$ cat src/rtl/dot_engine.sv
// dot_engine: walks two strided DRAM vectors, multiply-accumulates them and writes the
// accumulator back as little-endian bytes. Define DOT_ENGINE_SAT_EN for a saturating accumulator.
module dot_engine #(
    parameter int DATA_W = 8,
    parameter int ADDR_W = 16,
    parameter int LEN_W  = 8,
    parameter int ACC_W  = 24
) (
    input  logic              i_clk,
    input  logic              i_rst,
    input  logic              i_start,
    input  logic [ADDR_W-1:0] i_a_base,
    input  logic [ADDR_W-1:0] i_b_base,
    input  logic [ADDR_W-1:0] i_a_stride,
    input  logic [ADDR_W-1:0] i_b_stride,
    input  logic [LEN_W-1:0]  i_len,
    input  logic [ADDR_W-1:0] i_c_addr,
    input  logic [DATA_W-1:0] i_dram_in,
    output logic [ADDR_W-1:0] o_dram_addr,
    output logic              o_dram_read,
    output logic              o_dram_write,
    output logic [DATA_W-1:0] o_dram_out,
    output logic              o_busy,
    output logic              o_done,
    output logic [ACC_W-1:0]  o_result,
    output logic [2:0]        o_dbg_state
);
    // Handshake: i_start is looked at only in IDLE; o_busy is high in every other state,
    // o_done pulses for the single DONE cycle and the next start may arrive the cycle after.
    typedef enum logic [2:0] {
        IDLE = 3'd0, RD_A = 3'd1, RD_B = 3'd2, MAC = 3'd3, WR = 3'd4, DONE = 3'd5
    } state_t;

    localparam int WB    = (ACC_W + DATA_W - 1) / DATA_W;
    localparam int IDX_W = (WB > 1) ? $clog2(WB) : 1;
    localparam int PAD_W = WB * DATA_W;
    localparam logic [IDX_W-1:0] LAST_IDX = IDX_W'(WB - 1);

    state_t              state_q, state_d;
    logic [ADDR_W-1:0]   a_ptr, b_ptr, a_stride, b_stride, c_addr;
    logic [LEN_W-1:0]    cnt, cnt_dec;
    logic [ACC_W-1:0]    acc, acc_next;
    logic [DATA_W-1:0]   a_reg, wr_byte;
    logic [IDX_W-1:0]    wb_idx;
    logic [2*DATA_W-1:0] prod;
    logic [PAD_W-1:0]    acc_pad;

    assign prod    = {{DATA_W{1'b0}}, a_reg} * {{DATA_W{1'b0}}, i_dram_in};
    assign cnt_dec = cnt - LEN_W'(1);
    assign acc_pad = PAD_W'(acc);
    assign wr_byte = acc_pad[wb_idx*DATA_W +: DATA_W];

`ifdef DOT_ENGINE_SAT_EN
    // One extra bit catches the carry; a saturated value stays pinned since products are unsigned.
    logic [ACC_W:0] sum;
    assign sum      = {1'b0, acc} + (ACC_W+1)'(prod);
    assign acc_next = sum[ACC_W] ? {ACC_W{1'b1}} : sum[ACC_W-1:0];
`else
    assign acc_next = acc + ACC_W'(prod);
`endif

    assign o_busy      = (state_q != IDLE);
    assign o_done      = (state_q == DONE);
    assign o_dbg_state = state_q;

    always_ff @(posedge i_clk) begin
        if (i_rst) state_q <= IDLE;
        else       state_q <= state_d;
    end

    always_comb begin
        state_d      = state_q;
        o_dram_addr  = '0;
        o_dram_read  = 1'b0;
        o_dram_write = 1'b0;
        o_dram_out   = '0;
        case (state_q)
            IDLE: if (i_start) state_d = (i_len == '0) ? WR : RD_A;
            RD_A: begin
                o_dram_addr = a_ptr;
                o_dram_read = 1'b1;
                state_d     = RD_B;
            end
            RD_B: begin
                o_dram_addr = b_ptr;
                o_dram_read = 1'b1;
                state_d     = MAC;
            end
            MAC:  state_d = (cnt_dec != '0) ? RD_A : WR;
            WR: begin
                o_dram_addr  = c_addr + ADDR_W'(wb_idx);
                o_dram_write = 1'b1;
                o_dram_out   = wr_byte;
                if (wb_idx == LAST_IDX) state_d = DONE;
            end
            DONE:    state_d = IDLE;
            default: state_d = IDLE;
        endcase
    end

    always_ff @(posedge i_clk) begin
        if (i_rst) begin
            a_ptr    <= '0;
            b_ptr    <= '0;
            a_stride <= '0;
            b_stride <= '0;
            c_addr   <= '0;
            cnt      <= '0;
            acc      <= '0;
            a_reg    <= '0;
            wb_idx   <= '0;
            o_result <= '0;
        end else begin
            case (state_q)
                IDLE: if (i_start) begin
                    a_ptr    <= i_a_base;
                    b_ptr    <= i_b_base;
                    a_stride <= i_a_stride;
                    b_stride <= i_b_stride;
                    c_addr   <= i_c_addr;
                    cnt      <= i_len;
                    acc      <= '0;
                    wb_idx   <= '0;
                end
                // Read data lags the strobe by a cycle: RD_B sees A's element, MAC sees B's.
                RD_B: a_reg <= i_dram_in;
                MAC: begin
                    acc   <= acc_next;
                    a_ptr <= a_ptr + a_stride;
                    b_ptr <= b_ptr + b_stride;
                    cnt   <= cnt_dec;
                end
                WR: begin
                    wb_idx <= wb_idx + IDX_W'(1);
                    if (wb_idx == LAST_IDX) o_result <= acc;
                end
                default: ;
            endcase
        end
    end
endmodule

$ cat config.mk
export PLATFORM = asap7
export DESIGN_NAME = dot_engine
export DESIGN_NICKNAME = d
export VERILOG_FILES = /design/src/rtl/dot_engine.sv
export SDC_FILE = /design/constraint.sdc
export NUM_CORES = 1
export LEC_CHECK = 0
export ABC_AREA = 1
export BUFFER_PORTS_ARGS = -buffer_cell BUFx4_ASAP7_75t_R
export CELL_PAD_IN_SITES_DETAIL_PLACEMENT = 1
export CELL_PAD_IN_SITES_GLOBAL_PLACEMENT = 2
export CORE_MARGIN = 1.5
export CORE_UTILIZATION = 41
export CORNER = WC
export DETAILED_ROUTE_END_ITERATION = 8
export PLACE_DENSITY = 0.88
export RECOVER_POWER = 100
export SETUP_SLACK_MARGIN = 50.0
export SLEW_MARGIN = 20
export SYNTH_ARGS = -nofsm -noshare
export SYNTH_HDL_FRONTEND = slang
export SYNTH_SLANG_ARGS = --single-unit
$ cat constraint.sdc
# times in ps, capacitances in fF
create_clock -name i_clk -period 2150 [get_ports i_clk]
set_input_delay 107.5 -clock i_clk [delete_from_list [all_inputs] [get_ports i_clk]]
set_output_delay 107.5 -clock i_clk [all_outputs]
set_load 0.5 [all_outputs]
======== Word level (Yosys, flattened, before mapping) ========
Cells that the tools add are included.
cells by class
  $add $sub $neg .......................... 6
  multiply operators ...................... 1
  equal/unequal tests ..................... 8
  shifts and indexed selects .............. 1
  muxes and demuxes ....................... 19
  reduce and logical (&&, ||, !) cells .... 12
operator list
  operator                                              number
  case mux 16 bit (2 select lines)                      2
  case mux 16 bit (3 select lines)                      1
  case mux 24 bit (2 select lines)                      1
  adder 16 bit                                          2
  2-to-1 mux 16 bit                                     2
  adder 24 x 16 -> 24 bit                               1
  2-to-1 mux 24 bit                                     1
  indexed part select 24 x 6 -> 8 bit                   1
  adder 16 x 2 -> 16 bit                                1
  multiplier 8 x 8 -> 16 bit                            1
  2-to-1 mux 8 bit                                      2
  case mux 8 bit (2 select lines)                       1
  case mux 3 bit (5 select lines)                       1
  2-to-1 mux 3 bit                                      4
  AND reduction 2 bit                                   5
  zero test 8 bit                                       1
  nonzero test 8 bit                                    1
  subtractor 8 x 1 -> 8 bit (second input constant)     1
  equality test 3 x 2 -> 1 bit (second input constant)  2
  equality test 3 bit (second input constant)           2
  inequality test 2 bit (second input constant)         2
  case mux 2 bit (2 select lines)                       1
  nonzero test 2 bit                                    2
  equality test 3 x 1 -> 1 bit (second input constant)  1
  other kinds (7)                                       8
storage, ports and cells
  register bits ........................... 149
  input bits .............................. 99
  output and inout bits ................... 55

======== Depth between registers and ports, before layout ========
Gate-level depths: netlist (run 1).
  word-level depth ........................ 4
  depth in mapped cells ................... 22
  mapped depth without buffers ............ 21

======== Worst setup path before layout (run 1) ========
Ideal clock, no wire load.
  kind .................................... input to register
  start point ............................. input port i_dram_in[2]
  end point ............................... register acc[22]
  setup time .............................. 29.1 ps
  arrival ................................. 935.6 ps
  setup slack ............................. 1,185.3 ps
  stages .................................. 18
  path buffers ............................ 1
  path through ............................ BUFx2 > INVx1 > NOR2x1 > FAx1 > INVx1 > FAx1 > INVx1 > FAx1 > INVx1 > FAx1 > XOR2x2 > AND2x2 > AO21x1 > AO221x1 > AND3x4 > OAI21x1 > NOR3x1 > NOR2x2
between the ends
  longest elaborated chain between the ends .. 3
ends and longest elaborated chain
  what                              RTL line  text
  start: declaration                18        input logic [DATA_W-1:0] i_dram_in,
  multiplier 8 x 8 -> 16 bit        48        assign prod = {{DATA_W{1'b0}}, a_reg} * {{DATA_W{1'b0}}, i_dram_in};
  adder 24 x 16 -> 24 bit           59        assign acc_next = acc + ACC_W'(prod);
  case mux 24 bit (2 select lines)  114       case (state_q)
  end signal: assignment            128       acc <= acc_next;
  end: declaration                  42        logic [ACC_W-1:0] acc, acc_next;
Every way passes these cells.
A chain may end at the register's enable or synchronous reset.

======== Worst setup path in the final report (run 1) ========
  start point ............................. register a_reg[1]
  end point ............................... register acc[22]
between the ends
  longest elaborated chain between the ends .. 3
ends and longest elaborated chain
  what                              RTL line  text
  start: declaration                43        logic [DATA_W-1:0] a_reg, wr_byte;
  start signal: assignment          126       RD_B: a_reg <= i_dram_in;
  multiplier 8 x 8 -> 16 bit        48
  adder 24 x 16 -> 24 bit           59
  case mux 24 bit (2 select lines)  114
Every way passes these cells.

==> results.toml, run 1 <==
[outcome]
status = "complete, but fails checks"
violations = "slew limit"

[drt]
wl_m3_um = 2100
vias = 12100
wl_per_cell_um = 2.55
antenna_left = 0
drtIter0Drc = 233
wl_m4_um = 356
via_per_inst = 7.32
wl_m2_um = 1590
dr.pass1.iters = 4
drt-total-wl_um = 4220
drc = 0

[sta]
worst_slack_ps = 1101
hold_viol = 0
skew_ps = 8.73
setup_violations = 0
relSlewSlack_pct = -79.7
worst_pin_slew_ps = 575
grt_setup_unrepaired = "false"
fmax_mhz = 953
post-route-min-period_ps = 1049
drv_slew = 45
tns_ps = 0
post-route-period-util_pct = 48.8

[yosys]
synth_xor_area_share_pct = 5.94
netlist_area_um2 = 165
synth_fp_nets = 1565
synth_top_cell_area_share_pct = 26.3
ys.warnings.count = 1
synthCells = 1411
yosys.area_share.simple_pct = 21.1
avgSynthCellArea_um2 = 0.117
post-synth-top-area-cell = "DFFHQNx1"
synth_seq_cells = 149
synth_comb_area_leader = "compound AO/OA/AOI/OAI gates"
synthFlopType = "DFFHQNx1"
synth_compound_area_share_pct = 27.9
synth-async-reset-ratio_pct = 0
yosysSeqAreaShare_pct = 26.3
synth_area_leaders = "DFFHQNx1 26%, OA21x2 8.7%, FAx1 6.8%, INVx1 6.1%, NOR2x1 6.0%"
ys_types = 45
synthAdderAreaFrac_pct = 7.04

[global_routing]
grt-ovfl-total = 0
grt_pass1_wl_um = 6460
grtUsagem4_pct = 2.89
grt_pass1_vias = 11800
track_usage_pct = 9.64
grtUsagem2_pct = 21.0
m3_usage_pct = 19.9
grt_max_degree = 77
busiest_layer = "M2"

[hold_path]
hold_start = "i_c_addr[5]"
hold-path-endpoint = "c_addr[5]$_SDFFE_PP0P_"
hold_path_class = "primary input to flop"
whs_path_depth = 3

[cts]
clock_sinks = 149
cts_hold_buffers = 0
path_clk_slew_ps = 28
root_buffer = "BUFx4"
cts_setup_buffers = 0
numCtsBuffers = 17
cts_max_level = 4
clock_path_buffers = 2
postCtsResizedCells = 0
clk_latency_ps = 131
cts_tree = "done"

[setup_path]
crit_required_ps = 2257
crit_type = "flop to flop"
r2r_start = "a_reg[1]$_SDFFE_PP0P_"
end_kind = "flop"
r2r_setup_slack_ps = 1101
critPathMaxFanout = 7
arrival_ps = 1156
worst_path_most_repeated_cell = "FAx1"
cp_slowest_cell = "DFFHQNx1"
critPathMaxStageDelay_ps = 157
crit_start = "a_reg[1]$_SDFFE_PP0P_"
crit_path_cell_trace = "NOR2x1, FAx1, INVx1, FAx1, INVx1, FAx1, INVx1, FAx1, XOR2x2, AO21x1, AO21x1, AO221x1, AND3x4, OAI21x1, OAI21x1, NAND2x1, NOR2x2"
reg2reg_depth = 17
start_kind = "flop"
r2r-end = "acc[22]$_SDFFE_PP0P_"

[floorplan]
initial_core_util_pct = 41.8
die_y_um = 23.1
rows = 73
coreArea_um2 = 395
die_w_um = 23.1
ioPinCount = 154
dieArea_um2 = 532

[power_and_ir_drop]
p_leak_nw = 2540
power_mw = 0.252
power.internal_mw = 0.164
p_clk_share_pct = 30.6
p_comb_share_pct = 36.2
peakVddDrop_mv = 0.576
p_sw_share_pct = 34.0
power.net_switching_mw = 0.0858
pwr-share-seq_pct = 33.2
power_per_cell_area_mw_per_mm2 = 1360

[final_layout]
largestRegisters = "acc x24, o_result x24"
layout_commonest_cell = "INVx1"
nets = 1652
area_delta_synth_final_pct = 12.5
diodes = 0
regArea_um2 = 43.4
layout-drive-gt1-share_pct = 36.0
final_cells = 1657
mostFrequentLayoutCells = "229 x INVx1, 154 x BUFx4, 149 x DFFHQNx1, 141 x OA21x2, 114 x NOR2x1"
multi_input_area_um2 = 102
fill_cells = 2642

[place]
finalWeightedCongestion = 0.577
placed_cells = 1623
port_buffers = 153
hpwl_um = 3260
dpl_worst_slack_ps = 1081

[job]
maxCapViolCount = 0
## Yosys cell counts (5+ instances only)
cell	instances
OA21x2	141
XNOR2x2	5
OAI21x1	25
AO32x1	35
AO22x1	7
INVx1	229
XOR2x2	55
AND3x1	30
AND2x2	78
AO221x1	13
DFFHQNx1	149
NOR2x1	114
AOI22x1	13
NAND2x1	102
BUFx2	95
AOI21x1	62
NOR2x2	8
OA211x2	29
AO21x1	89
FAx1	55
OR3x1	23
NAND3x1	5
## power groups by stage
stage | Clock [mW] | Sequential (mW) | Combinational [mW]
after global placement | 0 | 0.0859 | 0.0901
final | 0.0772 | 0.0837 | 0.0915
after detailed placement | 0 | 0.0860 | 0.0907
after floorplan | 0 | 0.0842 | 0.0801
after CTS | 0.0777 | 0.0838 | 0.0913
after global routing | 0.0800 | 0.0843 | 0.0963
## stage by stage
stage / util, % / cell area, µm² / hold WS (ps)
3_3_place_gp: 45.0 / 178 / 78.3
6_report: 47.0 / 186 / 19.3
3_5_place_dp: 45.1 / 178 / 79.3
2_1_floorplan: - / 165 / 75.6
5_1_grt: 47.0 / 186 / 11.0
4_1_cts: 46.9 / 185 / 14.0
## critical path: cells and delay by family, from the launching register on
kind / cells / cell delay [ps]
flip-flops: 1 / 157
adder cells (fa/ha/maj): 4 / 329
XOR/XNOR: 1 / 88
buffers and inverters: 3 / 100
AND/OR/NAND/NOR: 4 / 160
AO/OA/AOI/OAI: 5 / 186
## final cells by class
type / count / area share (%)
clock buffer: 23 / 3.03
clock inverter: 9 / 0.863
inverter: 237 / 5.79
multi-input combinational: 922 / 55.1
sequential: 149 / 23.4
tap: 146 / 2.29
timing repair buffer: 171 / 9.50
## worst max-delay path by stage
stage	to	slack, ps	depth (start not counted)
3_5_place_dp	acc[22]$_SDFFE_PP0P_	1081	19
6_report	acc[22]$_SDFFE_PP0P_	1101	17
2_1_floorplan	acc[22]$_SDFFE_PP0P_	1185	18
5_1_grt	acc[22]$_SDFFE_PP0P_	1040	17
3_3_place_gp	acc[22]$_SDFFE_PP0P_	1096	19
4_1_cts	acc[22]$_SDFFE_PP0P_	1085	17
## layer usage
layer | vias to the layer above | part of all wire, %
M1 | 4624 | -
M2 | 6849 | 38
M3 | 552 | 50
M4 | 112 | 8.4
M5 | 0 | 4.2
M6 | 0 | 0
M7 | - | 0
## logic make-up (layout without fill, tap and decap cells)
kind of cell | count (synthesis) | in the layout
simple gates | 378 | 378
buf+inv | 340 | 440
fa+ha+maj | 58 | 58
flops | 149 | 149
compound gates | 425 | 425
xor+xnor | 61 | 61
Power figures use the tool's default switching activity.
==> run 2: changes to the inputs <==
--- a/config.mk
+++ b/config.mk
@@ -10,10 +10,10 @@
 export CELL_PAD_IN_SITES_DETAIL_PLACEMENT = 1
 export CELL_PAD_IN_SITES_GLOBAL_PLACEMENT = 2
 export CORE_MARGIN = 1.5
-export CORE_UTILIZATION = 41
+export CORE_UTILIZATION = 38
 export CORNER = WC
 export DETAILED_ROUTE_END_ITERATION = 8
-export PLACE_DENSITY = 0.88
+export PLACE_DENSITY = 0.83
 export RECOVER_POWER = 100
 export SETUP_SLACK_MARGIN = 50.0
 export SLEW_MARGIN = 20
==> constraint.sdc (replaced) <==
# times in ps, capacitances in fF
create_clock -name i_clk -period 972 [get_ports i_clk]
set_input_delay 48.6 -clock i_clk [delete_from_list [all_inputs] [get_ports i_clk]]
set_output_delay 48.6 -clock i_clk [all_outputs]
set_load 0.5 [all_outputs]
==> results.toml, run 2 (synthesis results as in run 1) <==
[setup_path]
crit_type = "flop to flop"
arrival_ps = 1041
reg2reg_depth = 19
r2r-end = "acc[22]$_SDFFE_PP0P_"
r2r_start = "a_reg[4]$_SDFFE_PP0P_"
start_kind = "flop"
r2r_setup_slack_ps = 38
critPathMaxFanout = 4
crit_required_ps = 1080
end_kind = "flop"

[drt]
antenna_left = 0
drtIter0Drc = 212
drt-total-wl_um = 4530
wl_m4_um = 375
vias = 13100
wl_m3_um = 2360
wl_m2_um = 1660
drc = 0
via_per_inst = 6.95
wl_per_cell_um = 2.41
dr.pass1.iters = 4

[floorplan]
initial_core_util_pct = 38.7
coreArea_um2 = 427
rows = 76
die_w_um = 23.8
dieArea_um2 = 568
ioPinCount = 154
die_y_um = 23.8

[global_routing]
grtUsagem2_pct = 20.3
m3_usage_pct = 21.3
grt-ovfl-total = 0
grt_pass1_vias = 13000
busiest_layer = "M3"
grt_pass1_wl_um = 6910
grtUsagem4_pct = 2.71
track_usage_pct = 9.69
grt_max_degree = 41

[hold_path]
hold_start = "i_rst"
whs_path_depth = 2
hold-path-endpoint = "a_ptr[14]$_SDFFE_PP0P_"
hold_path_class = "primary input to flop"

[power_and_ir_drop]
peakVddDrop_mv = 1.16
p_leak_nw = 2810
power_mw = 0.572
power_per_cell_area_mw_per_mm2 = 2820

[sta]
drv_slew = 0
post-route-min-period_ps = 934
skew_ps = 9.84
relSlewSlack_pct = 29.0
tns_ps = 0
grt_setup_unrepaired = "true"
post-route-period-util_pct = 96.1
hold_viol = 0
setup_violations = 0
fin_worst_hold_slack_ps = 7.28
fmax_mhz = 1070
worst_pin_slew_ps = 227

[cts]
path_clk_slew_ps = 25
clk_latency_ps = 133
root_buffer = "BUFx4"
clock_sinks = 149
clock_path_buffers = 2
cts_max_level = 4
cts_tree = "done"
numCtsBuffers = 17

[final_layout]
layout-drive-gt1-share_pct = 45.1
diodes = 0
final_core_util_pct = 47.5
largestRegisters = "acc x24, o_result x24"
area_delta_synth_final_pct = 22.9
design_area_um2 = 203
layout_commonest_cell = "INVx1"
nets = 1873
mostFrequentLayoutCells = "222 x INVx1, 212 x BUFx2, 154 x BUFx4, 149 x DFFHQNx1, 141 x OA21x2"

[place]
port_buffers = 153
hpwl_um = 3390
dpl_cell_area_um2 = 182
finalWeightedCongestion = 0.569

[outcome]
status = "finished clean"

[job]
maxCapViolCount = 0
-- run 2: cell types whose count changed in the layout (fill, tap and decap cells not counted), moves of 5 or more --
cell and delta:
NOR2x1 -5, INVx2 +7, NOR2x2 +5, INVx1 -7
BUFx2 +198, BUFx3 +17
-- run 2: power breakdown --
group / switching, mW / leakage (nW) / total (mW) / internal [mW]
clock network: 0.0671 / 122 / 0.156 / 0.0887
registers: 0.0150 / 397 / 0.182 / 0.167
logic: 0.117 / 2290 / 0.233 / 0.114
-- run 2: metrics by stage --
stage                     instances  setup WS, ps
after floorplan                1411          57.5
after global placement         1665          29.4
after detailed placement       1672          29.0
after CTS                      1868          36.4
after global routing           1884         -9.41
final                          1884          38.3
-- run 2: final cells by class --
| type | instances | area [µm²] |
|---|---|---|
| Fill cell | 2978 | 224 |
| Multi-Input combinational cell | 922 | 103 |
| Sequential cell | 149 | 43.4 |
| Timing Repair Buffer | 392 | 34.3 |
| Inverter | 237 | 10.9 |
| Clock buffer | 21 | 4.80 |
| Tap cell | 152 | 4.43 |
| Clock inverter | 11 | 2.00 |
-- run 2: metal layers --
layer,part of all wire (%),vias up
M6,0,0
M4,8.3,114
M1,-,5064
M5,3.1,0
M3,52,558
M2,37,7350
M7,0,-
-- run 2: what timing repair did --
item | in CTS | in global routing
endpoints found under the setup margin | 12 | 16
hold buffers | 143 | 3
endpoints found under the hold margin | 86 | 3
setup buffers | 21 | 13
pin swaps | 35 | 31
resized for setup | 17 | 9
-- run 2: worst max-delay path by stage --
stage / start / end / slack, ps / depth (start not counted)
after floorplan: a_reg[5]$_SDFFE_PP0P_ / acc[22]$_SDFFE_PP0P_ / 58 / 16
after global placement: a_reg[7]$_SDFFE_PP0P_ / acc[22]$_SDFFE_PP0P_ / 29 / 18
after detailed placement: i_dram_in[4] / acc[22]$_SDFFE_PP0P_ / 29 / 20
after CTS: a_reg[5]$_SDFFE_PP0P_ / acc[16]$_SDFFE_PP0P_ / 36 / 20
after global routing: a_reg[6]$_SDFFE_PP0P_ / acc[22]$_SDFFE_PP0P_ / -9 / 19
final: a_reg[4]$_SDFFE_PP0P_ / acc[22]$_SDFFE_PP0P_ / 38 / 19
-- run 2: worst max-delay path, stage by stage, from the launching register on --
cell and delay [ps]:
DFFHQNx1 94, BUFx6f 41, NOR2x1 24, FAx1 67, INVx1 32, FAx1 70, INVx1 32, FAx1 62
INVx1 31, FAx1 86, BUFx2 41, XOR2x2 60, AND2x4 33, AND3x1 40, AO221x1 48, AND3x4 44
OAI21x1 28, OAI21x1 33, NAND2x1 26, NOR2x2 16
==> run 3: changes to the inputs <==
--- a/config.mk
+++ b/config.mk
@@ -15,7 +15,6 @@
 export DETAILED_ROUTE_END_ITERATION = 8
 export PLACE_DENSITY = 0.83
 export RECOVER_POWER = 100
-export SETUP_SLACK_MARGIN = 50.0
 export SLEW_MARGIN = 20
 export SYNTH_ARGS = -nofsm -noshare
 export SYNTH_HDL_FRONTEND = slang
==> results.toml, run 3 (synthesis results as in run 1) <==
[setup_path]
crit_buf_inv = 4
crit_path_cell_trace = "BUFx3, NOR2x2, FAx1, INVx1, FAx1, INVx1, FAx1, INVx1, FAx1, XOR2x2, AND2x4, AND3x1, AO221x1, AND3x4, OAI21x1, OAI21x1, NAND2x1, NOR2x2"
end_kind = "flop"
crit_type = "flop to flop"
cp_slowest_cell = "FAx1"
path_delay_family = "adder cells"
critPathMaxStageDelay_ps = 98
start_kind = "flop"
critPathMaxFanout = 4
worst_path_most_repeated_cell = "FAx1"
arrival_ps = 1059
crit_required_ps = 1080

[floorplan]
die_y_um = 23.8
ioPinCount = 154
initial_core_util_pct = 38.7
dieArea_um2 = 568
rows = 76
coreArea_um2 = 427
die_w_um = 23.8

[final_layout]
diodes = 0
layout-drive-gt1-share_pct = 43.5
final_core_util_pct = 46.8
largestRegisters = "acc x24, o_result x24"
area_delta_synth_final_pct = 20.9
nets = 1840
mostFrequentLayoutCells = "226 x INVx1, 190 x BUFx2, 154 x BUFx4, 148 x DFFHQNx1, 141 x OA21x2"
layout_commonest_cell = "INVx1"
final_cells = 1850

[cts]
numCtsBuffers = 17
cts_max_level = 4
path_clk_slew_ps = 25
clock_sinks = 149
root_buffer = "BUFx4"
clock_path_buffers = 2
cts_tree = "done"
clk_latency_ps = 132

[sta]
setup_violations = 0
fmax_mhz = 1050
tns_ps = 0
worst_slack_ps = 21.0
post-route-min-period_ps = 951
grt_setup_unrepaired = "true"
worst_pin_slew_ps = 225
relSlewSlack_pct = 29.8
skew_ps = 9.93
hold_viol = 0
drv_slew = 0
post-route-period-util_pct = 97.8

[power_and_ir_drop]
power_mw = 0.564
power_per_cell_area_mw_per_mm2 = 2830
peakVddDrop_mv = 1.10
p_leak_nw = 2740

[drt]
dr.pass1.iters = 3
vias = 12900
drtIter0Drc = 243
wl_per_cell_um = 2.39
wl_m4_um = 360
wl_m3_um = 2270
antenna_left = 0
drc = 0
via_per_inst = 6.98
wl_m2_um = 1650
drt-total-wl_um = 4420

[global_routing]
grt_max_degree = 76
grt_pass1_wl_um = 6750
grt-ovfl-total = 0
track_usage_pct = 9.45
grt_pass1_vias = 12600

[outcome]
status = "finished clean"

[place]
finalWeightedCongestion = 0.583
hpwl_um = 3310
placed_cells = 1655
port_buffers = 153
dpl_worst_slack_ps = -13.2

[job]
maxCapViolCount = 0

[hold_path]
hold_path_class = "primary input to flop"
## run 3: cell count changes in the layout (fill, tap and decap cells not counted), sizes merged
cell     before  now
INV         244  241
BUF         413  383
CKINVDC       4    3
## run 3: per-stage QoR
| step | cell area, µm² | hold slack, ps |
|---|---|---|
| 3_5_place_dp | 180 | 78.8 |
| 2_1_floorplan | 165 | 58.5 |
| 3_3_place_gp | 180 | 77.8 |
| 4_1_cts | 197 | 0.485 |
| 6_report | 200 | 5.39 |
| 5_1_grt | 200 | 1.38 |
## run 3: path summary, 6_finish.rpt
check | from | to | slack [ps] | cells past startpoint
worst max-delay path | a_reg[6]$_SDFFE_PP0P_ | acc[22]$_SDFFE_PP0P_ | 21 | 18
worst min-delay path | i_rst | a_ptr[9]$_SDFFE_PP0P_ | 5 | 2
worst max register to register | a_reg[6]$_SDFFE_PP0P_ | acc[22]$_SDFFE_PP0P_ | 21 | 18
worst min register to register | o_result[13]$_SDFFE_PP0P_ | o_result[13]$_SDFFE_PP0P_ | 78 | 1
## run 3: metal layers
layer | GRT usage, % | part of all wire (%)
M7 | 0 | 0
M6 | 0 | 0
M5 | 2.29 | 3.3
M4 | 2.45 | 8.1
M3 | 20.4 | 51
M2 | 20.5 | 37
## run 3: repair_timing
action                                  in CTS  in global routing
cloned                                       0                  0
setup buffers                                2                 11
resized for setup                            0                 13
hold endpoints to repair                    84                  4
pin swaps                                    2                 21
hold buffers                               143                  4
endpoints found under the setup margin       8                 10
## run 3: area by class of cell
class | instances | area (µm²)
multi-input combinational | 922 | 103
timing repair buffer | 359 | 31.4
clock inverter | 7 | 1.41
sequential | 149 | 43.5
clock buffer | 24 | 5.32
fill | 2937 | 227
tap | 152 | 4.43
inverter | 237 | 10.8
## run 3: report_power, final
part	internal [mW]	switching, mW
combinational	0.107	0.114
clock	0.0949	0.0631
sequential	0.167	0.0148
total	0.369	0.192
